`src/rtl/if_id_pkg.sv`:
```
// Shared types and constants for the IF/ID pipeline register and its slots.
package if_id_pkg;

    typedef struct packed {
        logic [31:0] pc;
        logic [31:0] instr;
    } if_id_payload_t;

    typedef enum logic [1:0] {
        EMPTY = 2'd0,
        ONE   = 2'd1,
        FULL  = 2'd2
    } if_id_state_t;

    localparam logic [31:0] NOP_INSTR = 32'h0000_0013;

endpackage

```
`src/rtl/if_id_slot.sv`:
```
// Load-enabled PC/instruction holding register with a parameterised
// asynchronous reset value.
module if_id_slot
    import if_id_pkg::*;
#(
    parameter logic [31:0] RESET_PC    = 32'h0,
    parameter logic [31:0] RESET_INSTR = 32'h0
) (
    input  logic        clk,
    input  logic        reset,
    input  logic        load,
    input  logic [31:0] pc_d,
    input  logic [31:0] instr_d,
    output logic [31:0] pc_q,
    output logic [31:0] instr_q
);

    if_id_payload_t data;

    always_ff @(posedge clk or posedge reset) begin
        if (reset) begin
            data.pc    <= RESET_PC;
            data.instr <= RESET_INSTR;
        end else if (load) begin
            data.pc    <= pc_d;
            data.instr <= instr_d;
        end
    end

    assign pc_q    = data.pc;
    assign instr_q = data.instr;

endmodule

```
`src/rtl/if_id_skid.sv`:
```
// IF/ID pipeline register with a two-entry skid buffer (main + skid slot).
// Define IF_ID_STALL_CNT_EN to add the saturating stall_cnt output.
module if_id_skid
    import if_id_pkg::*;
#(
    parameter int CNT_W = 16
) (
    input  logic             clk,
    input  logic             reset,
    input  logic [31:0]      pc_in,
    input  logic [31:0]      instr_in,
    input  logic             in_valid,
    output logic             in_ready,
    input  logic             flush,
    output logic             out_valid,
    input  logic             out_ready,
    output logic [31:0]      pc_out,
    output logic [31:0]      instr_out,
    output logic [31:0]      pc_plus4_out
`ifdef IF_ID_STALL_CNT_EN
    ,
    output logic [CNT_W-1:0] stall_cnt
`endif
);

    if_id_state_t state;
    if_id_state_t next_state;

    logic        in_xfer;
    logic        out_xfer;
    logic        load_main;
    logic        load_skid;
    logic        main_from_skid;
    logic [31:0] skid_pc;
    logic [31:0] skid_instr;
    logic [31:0] main_pc_d;
    logic [31:0] main_instr_d;

    assign out_valid = (state != EMPTY);
    assign in_xfer   = in_valid & in_ready;
    assign out_xfer  = out_valid & out_ready;

    always_ff @(posedge clk or posedge reset) begin
        if (reset) begin
            state    <= EMPTY;
            in_ready <= 1'b1;
        end else begin
            state    <= next_state;
            in_ready <= (next_state != FULL);
        end
    end

    // Flush wins over everything and leaves the slots untouched, so the
    // outputs keep their last values while out_valid is low.
    always_comb begin
        next_state     = state;
        load_main      = 1'b0;
        load_skid      = 1'b0;
        main_from_skid = 1'b0;
        if (flush) begin
            next_state = EMPTY;
        end else begin
            case (state)
                EMPTY: begin
                    if (in_xfer) begin
                        next_state = ONE;
                        load_main  = 1'b1;
                    end
                end
                ONE: begin
                    if (in_xfer && out_xfer) begin
                        load_main = 1'b1;
                    end else if (in_xfer) begin
                        next_state = FULL;
                        load_skid  = 1'b1;
                    end else if (out_xfer) begin
                        next_state = EMPTY;
                    end
                end
                FULL: begin
                    if (out_xfer) begin
                        next_state     = ONE;
                        load_main      = 1'b1;
                        main_from_skid = 1'b1;
                    end
                end
                default: next_state = EMPTY;
            endcase
        end
    end

    assign main_pc_d    = main_from_skid ? skid_pc    : pc_in;
    assign main_instr_d = main_from_skid ? skid_instr : instr_in;

    if_id_slot #(
        .RESET_PC    (32'h0),
        .RESET_INSTR (NOP_INSTR)
    ) u_main (
        .clk     (clk),
        .reset   (reset),
        .load    (load_main),
        .pc_d    (main_pc_d),
        .instr_d (main_instr_d),
        .pc_q    (pc_out),
        .instr_q (instr_out)
    );

    if_id_slot #(
        .RESET_PC    (32'h0),
        .RESET_INSTR (32'h0)
    ) u_skid (
        .clk     (clk),
        .reset   (reset),
        .load    (load_skid),
        .pc_d    (pc_in),
        .instr_d (instr_in),
        .pc_q    (skid_pc),
        .instr_q (skid_instr)
    );

    assign pc_plus4_out = pc_out + 32'd4;

`ifdef IF_ID_STALL_CNT_EN
    // Counts back-pressure cycles; only reset clears it, flush does not.
    always_ff @(posedge clk or posedge reset) begin
        if (reset) begin
            stall_cnt <= '0;
        end else if (out_valid && !out_ready && (stall_cnt != {CNT_W{1'b1}})) begin
            stall_cnt <= stall_cnt + 1'b1;
        end
    end
`endif

endmodule

```
`config.mk`:
```
export PLATFORM = asap7
export DESIGN_NAME = if_id_skid
export DESIGN_NICKNAME = d
export VERILOG_FILES = /design/src/rtl/if_id_pkg.sv /design/src/rtl/if_id_slot.sv /design/src/rtl/if_id_skid.sv
export SDC_FILE = /design/constraint.sdc
export NUM_CORES = 1
export LEC_CHECK = 0
export BUFFER_PORTS_ARGS = -buffer_cell BUFx2_ASAP7_75t_R
export CAP_MARGIN = 25
export CORE_UTILIZATION = 55
export CORNER = BC
export CTS_BUF_LIST = BUFx8_ASAP7_75t_R
export DETAILED_ROUTE_END_ITERATION = 8
export PLACE_DENSITY = 0.91
export SLEW_MARGIN = 20
export SYNTH_ARGS = -nofsm -noshare
export SYNTH_HDL_FRONTEND = slang
export SYNTH_SLANG_ARGS = --single-unit
```
`constraint.sdc`:
```
# times in ps, capacitances in fF
create_clock -name clk -period 460 [get_ports clk]
set_input_delay 92 -clock clk [delete_from_list [all_inputs] [get_ports clk]]
set_output_delay 92 -clock clk [all_outputs]
set_load 5 [all_outputs]
```
# Yosys cells after proc, flatten, opt, wreduce, memory -nomap -nowiden
# Cells that the tools add are included.
# word_totals
reg_bits,131
out_inout_bits,98
inputBits,69
word_cells,34
# classes
n_eq_ne,3
n_addsub,1
bitwise,2
reduce_logical,3
mux,19
# ops
operator,n
$mux 32,2
$add 32x3->32 const B,1
$mux 2,6
$mux 1,9
$pmux 2 s3,1
$pmux 1 s3,1
$and 1x1->1,2
$eq 2x1->1 const B,1
$eq 2x2->1 const B,1
$logic_not 2->1,1
$ne 2x2->1 const B,1
$reduce_bool 2->1,1
$logic_and 1x1->1,1

# Longest topological paths before layout
# logic_depth
word_depth,8
ltp_mapped,7
ltp_nobuf,5

# Hierarchy
# Synthesis repeated with hierarchy kept, for this count alone.
# hier_totals
hier_cells,912
hier_area_um2,112.543
# by_module_without_submodules
mod,n_inst,area_each_um2,seq_area_each_um2,cells_each
if_id_slot,2,43.740,24.261,336
if_id_skid,1,25.063,1.137,240

# Worst setup path before layout
# Ideal clock, no wire load.
# synth_timing
kind,register to output
from,"register u_main.data, in the netlist u_main.pc_q[2]"
to,output pc_plus4_out[25]
path_buffers,2
slack_ps,113.0
required_ps,368.0
t_arrival_ps,255.0
stages_incl_launch_ff,8
cell_sequence,DFFASRHQNx1 > OR5x1 > OR4x1 > BUFx3 > OR3x1 > BUFx6f > OR4x1 > XNOR2x1
# synth_via
elab_chain_len,1
# synth_rtl
item,line,text
from (decl),if_id_slot.sv:18,if_id_payload_t data;
$add 32x3->32,if_id_skid.sv:121,assign pc_plus4_out = pc_out + 32'd4;
to (decl),if_id_skid.sv:19,output logic [31:0] pc_plus4_out
# No other way between the ends.

# Worst setup path in the final report
# Same ends and word-level chain as after synthesis.

==> results.sh <==
export IMPL_status="finished clean"
export IMPL_fmaxAchievable_mhz=2420
export IMPL_critPathRequiredTime_ps=368
export IMPL_synth_area_per_cell_um2=0.150
export IMPL_synth_seq_area_share_pct=50.5
export IMPL_slew_violations=0
export IMPL_finClkSkew_ps=3.67
export IMPL_vias=7079
export IMPL_worstSetupEndpointType="primary output"
export IMPL_cts_hold_buf=0
export IMPL_rows=49
export IMPL_numPlacedInstances=1014
export IMPL_r2r_start="state[0]"
export IMPL_yosys_area_top_type="DFFASRHQNx1"
export IMPL_critical_path_slowest_cell="DFFASRHQNx1"
export IMPL_path_common_cell="OR4x1"
export IMPL_die_area_um2=236
export IMPL_slew_headroom_pct=53.7
export IMPL_yosysTopAreaCellShare_pct=50.5
export IMPL_drcViolationCount=0
export IMPL_die_h_um=15.4
export IMPL_synth_commonest_cells="DFFASRHQNx1 (131), NAND2x1 (130), INVx1 (73)"
export IMPL_io_buffers=166
export IMPL_worst_slew_pin_slew_ps=148
export IMPL_drt_vias_per_instance=6.77
export IMPL_cts_max_level=4
export IMPL_syn_to_final_growth_pct=23.2
export IMPL_rsz0062_at_grt="no"
export IMPL_min_delay_start="u_main.instr_q[10]"
export IMPL_cp_arrival_ps=321
export IMPL_async_reset_ff_share_pct=100
export IMPL_wl_per_cell_um=1.85
export IMPL_finalPower_mw=1.46
export IMPL_finalSetupViolCount=0
export IMPL_grt_pass1_wl_mm=3.14
export IMPL_startpoint="u_main.pc_q[2]"
export IMPL_finalSetupTns_ps=0
export IMPL_drt_m2_wl_um=657
export IMPL_gp_routability_congestion=0.569
export IMPL_drive_above_1_share_pct=39.0
export IMPL_grt_max_degree=69
export IMPL_wl_m4_um=265
export IMPL_cts_sinks=131
export IMPL_synth_ff_type="DFFASRHQNx1"
export IMPL_worstSkewPairLatency_ps=47
export IMPL_ant_nets=0
export IMPL_holdPathStages=1
export IMPL_yosysMostFrequentCell="DFFASRHQNx1"
export IMPL_antennaDiodeCount=0
export IMPL_crit_chain="OR5x1, OR4x1, OR3x1, OR4x1, XNOR2x1, BUFx2"
export IMPL_hp_class="reg2reg"
export IMPL_postSynthCellCount=656
export IMPL_cts_resized=0
export IMPL_gr_total_overflow=0
export IMPL_power_leakage_nw=62.5
export IMPL_synthTopCellsByArea="DFFASRHQNx1 (50%), NAND2x1 (12%), AOI21x1 (7.9%)"
export IMPL_power_density_nw_per_um2=12100
export IMPL_reg2reg_depth=5
export IMPL_layout_cells_non_filler=1046
export IMPL_cts_buffers=17
export IMPL_yosys_warnings=1
export IMPL_clockRootBuffer="BUFx8"
export IMPL_netlist_area_um2=98.4
export IMPL_hold_viol=0
export IMPL_n_fill_cell=842
export IMPL_crit_fanout=9
export IMPL_coreArea_um2=176
export IMPL_cts_tree="built"
export IMPL_vdd_drop_max_v=0.00315
export IMPL_drtPass1Iterations=4
export IMPL_maxCapViolCount=0
export IMPL_wl_mm=1.94
export IMPL_clock_path_buffers=2
export IMPL_period_minus_slack_ps=413
export IMPL_dr_max_layer_used="M5"
export IMPL_die_w_um=15.4
export IMPL_startpoint_type="flip-flop"
export IMPL_crit_type="reg2out"
export IMPL_max_stage_delay_ps=57
export IMPL_nNetsFinal=1004
export IMPL_initial_core_util_pct=55.8
export IMPL_ios=167
export IMPL_ys_types=23
export IMPL_synth_seq_cells=131
export IMPL_track_usage_pct=10.2
export IMPL_grt_pass1_vias=6653
export IMPL_drt_first_iter_violations=176
export IMPL_m3WireLength_um=939
export IMPL_postCtsSetupRepairBufs=0
export IMPL_post_route_period_util_pct=89.8
export IMPL_hpwl_mm=1.36
export IMPL_clk_pin_slew_ps=12
==> per-layer routing <==
metal / global-route usage (%) / vias to the layer above
M3: 19.6 / 494
M1: - / 2611
M4: 4.14 / 86
M2: 23.5 / 3888
M7: 0 / -
M6: 0 / 0
M5: 3.05 / 0
==> final timing paths <==
kind | endpoint | slack [ps]
worst max-delay path | pc_plus4_out[25] | 47
worst min-delay path | u_main.instr_q[10] | 39
worst max register to register | u_main.pc_q[10] | 188
worst min register to register | u_main.instr_q[10] | 39
max in group asynchronous | u_skid.instr_q[5] | 286
min in group asynchronous | u_main.pc_q[10] | 66
==> layout make-up <==
cell class	instances	area (µm²)	share of cell area (%)
tie cells	131	5.73	4.73
flip-flops and latches	131	49.7	41.0
inverters	73	3.22	2.66
clock inverters	14	1.08	0.890
clock buffers	18	3.15	2.60
well taps	98	2.86	2.36
multi-input cells	405	42.1	34.7
repair buffers	176	13.4	11.1
==> critical path, delay by kind of cell, from the launching register on <==
family | cells | cell delay [ps]
buf+inv | 1 | 20
flops | 1 | 57
xor+xnor | 1 | 17
simple gates | 4 | 177
==> cells by family after synthesis <==
group,Yosys count,synth area share (%)
simple gates,179,16.2
flops,131,50.5
other cells,1,0.0445
xor+xnor,17,2.80
compound gates,209,23.7
buf+inv,119,6.76
==> cells in the final DEF, fill, tap and decap left out, types with 4 or more instances in the layout <==
cell	synthesis	final
AND2x2	8	8
AOI21x1	67	67
BUFx2	43	166
BUFx3	2	5
BUFx6f	1	4
BUFx8	0	18
DFFASRHQNx1	131	131
INVx1	73	73
INVx2	0	4
INVx3	0	4
INVx5	0	4
NAND2x1	130	130
OA211x2	64	64
OA21x2	70	70
OAI21x1	7	7
OR3x1	16	16
OR4x1	13	12
TIEHIx1	1	131
XNOR2x2	14	14
==> state kept, by name, indices dropped and copies added (netlist names) <==
name	cells
u_skid.pc_q	32
in_ready	1
u_main.pc_q	32
u_skid.instr_q	32
u_main.instr_q	32
state	2
==> through the flow <==
step	util, %	hold slack (ps)	instance area [µm²]	setup slack [ps]
6_report	68.7	39.3	121	46.7
5_1_grt	68.7	40.3	121	36.6
4_1_cts	68.7	39.7	121	46.3
3_5_place_dp	66.3	39.5	117	97.9
3_3_place_gp	66.1	39.0	117	101
2_1_floorplan	-	38.0	104	23.7
==> power by group <==
group          internal, mW  leakage, nW  switching, mW
combinational         0.220         42.8          0.252
sequential            0.533         16.2         0.0917
clock                 0.191         3.49          0.176
total                 0.944         62.5          0.519
(Power assumes the default switching activity.)
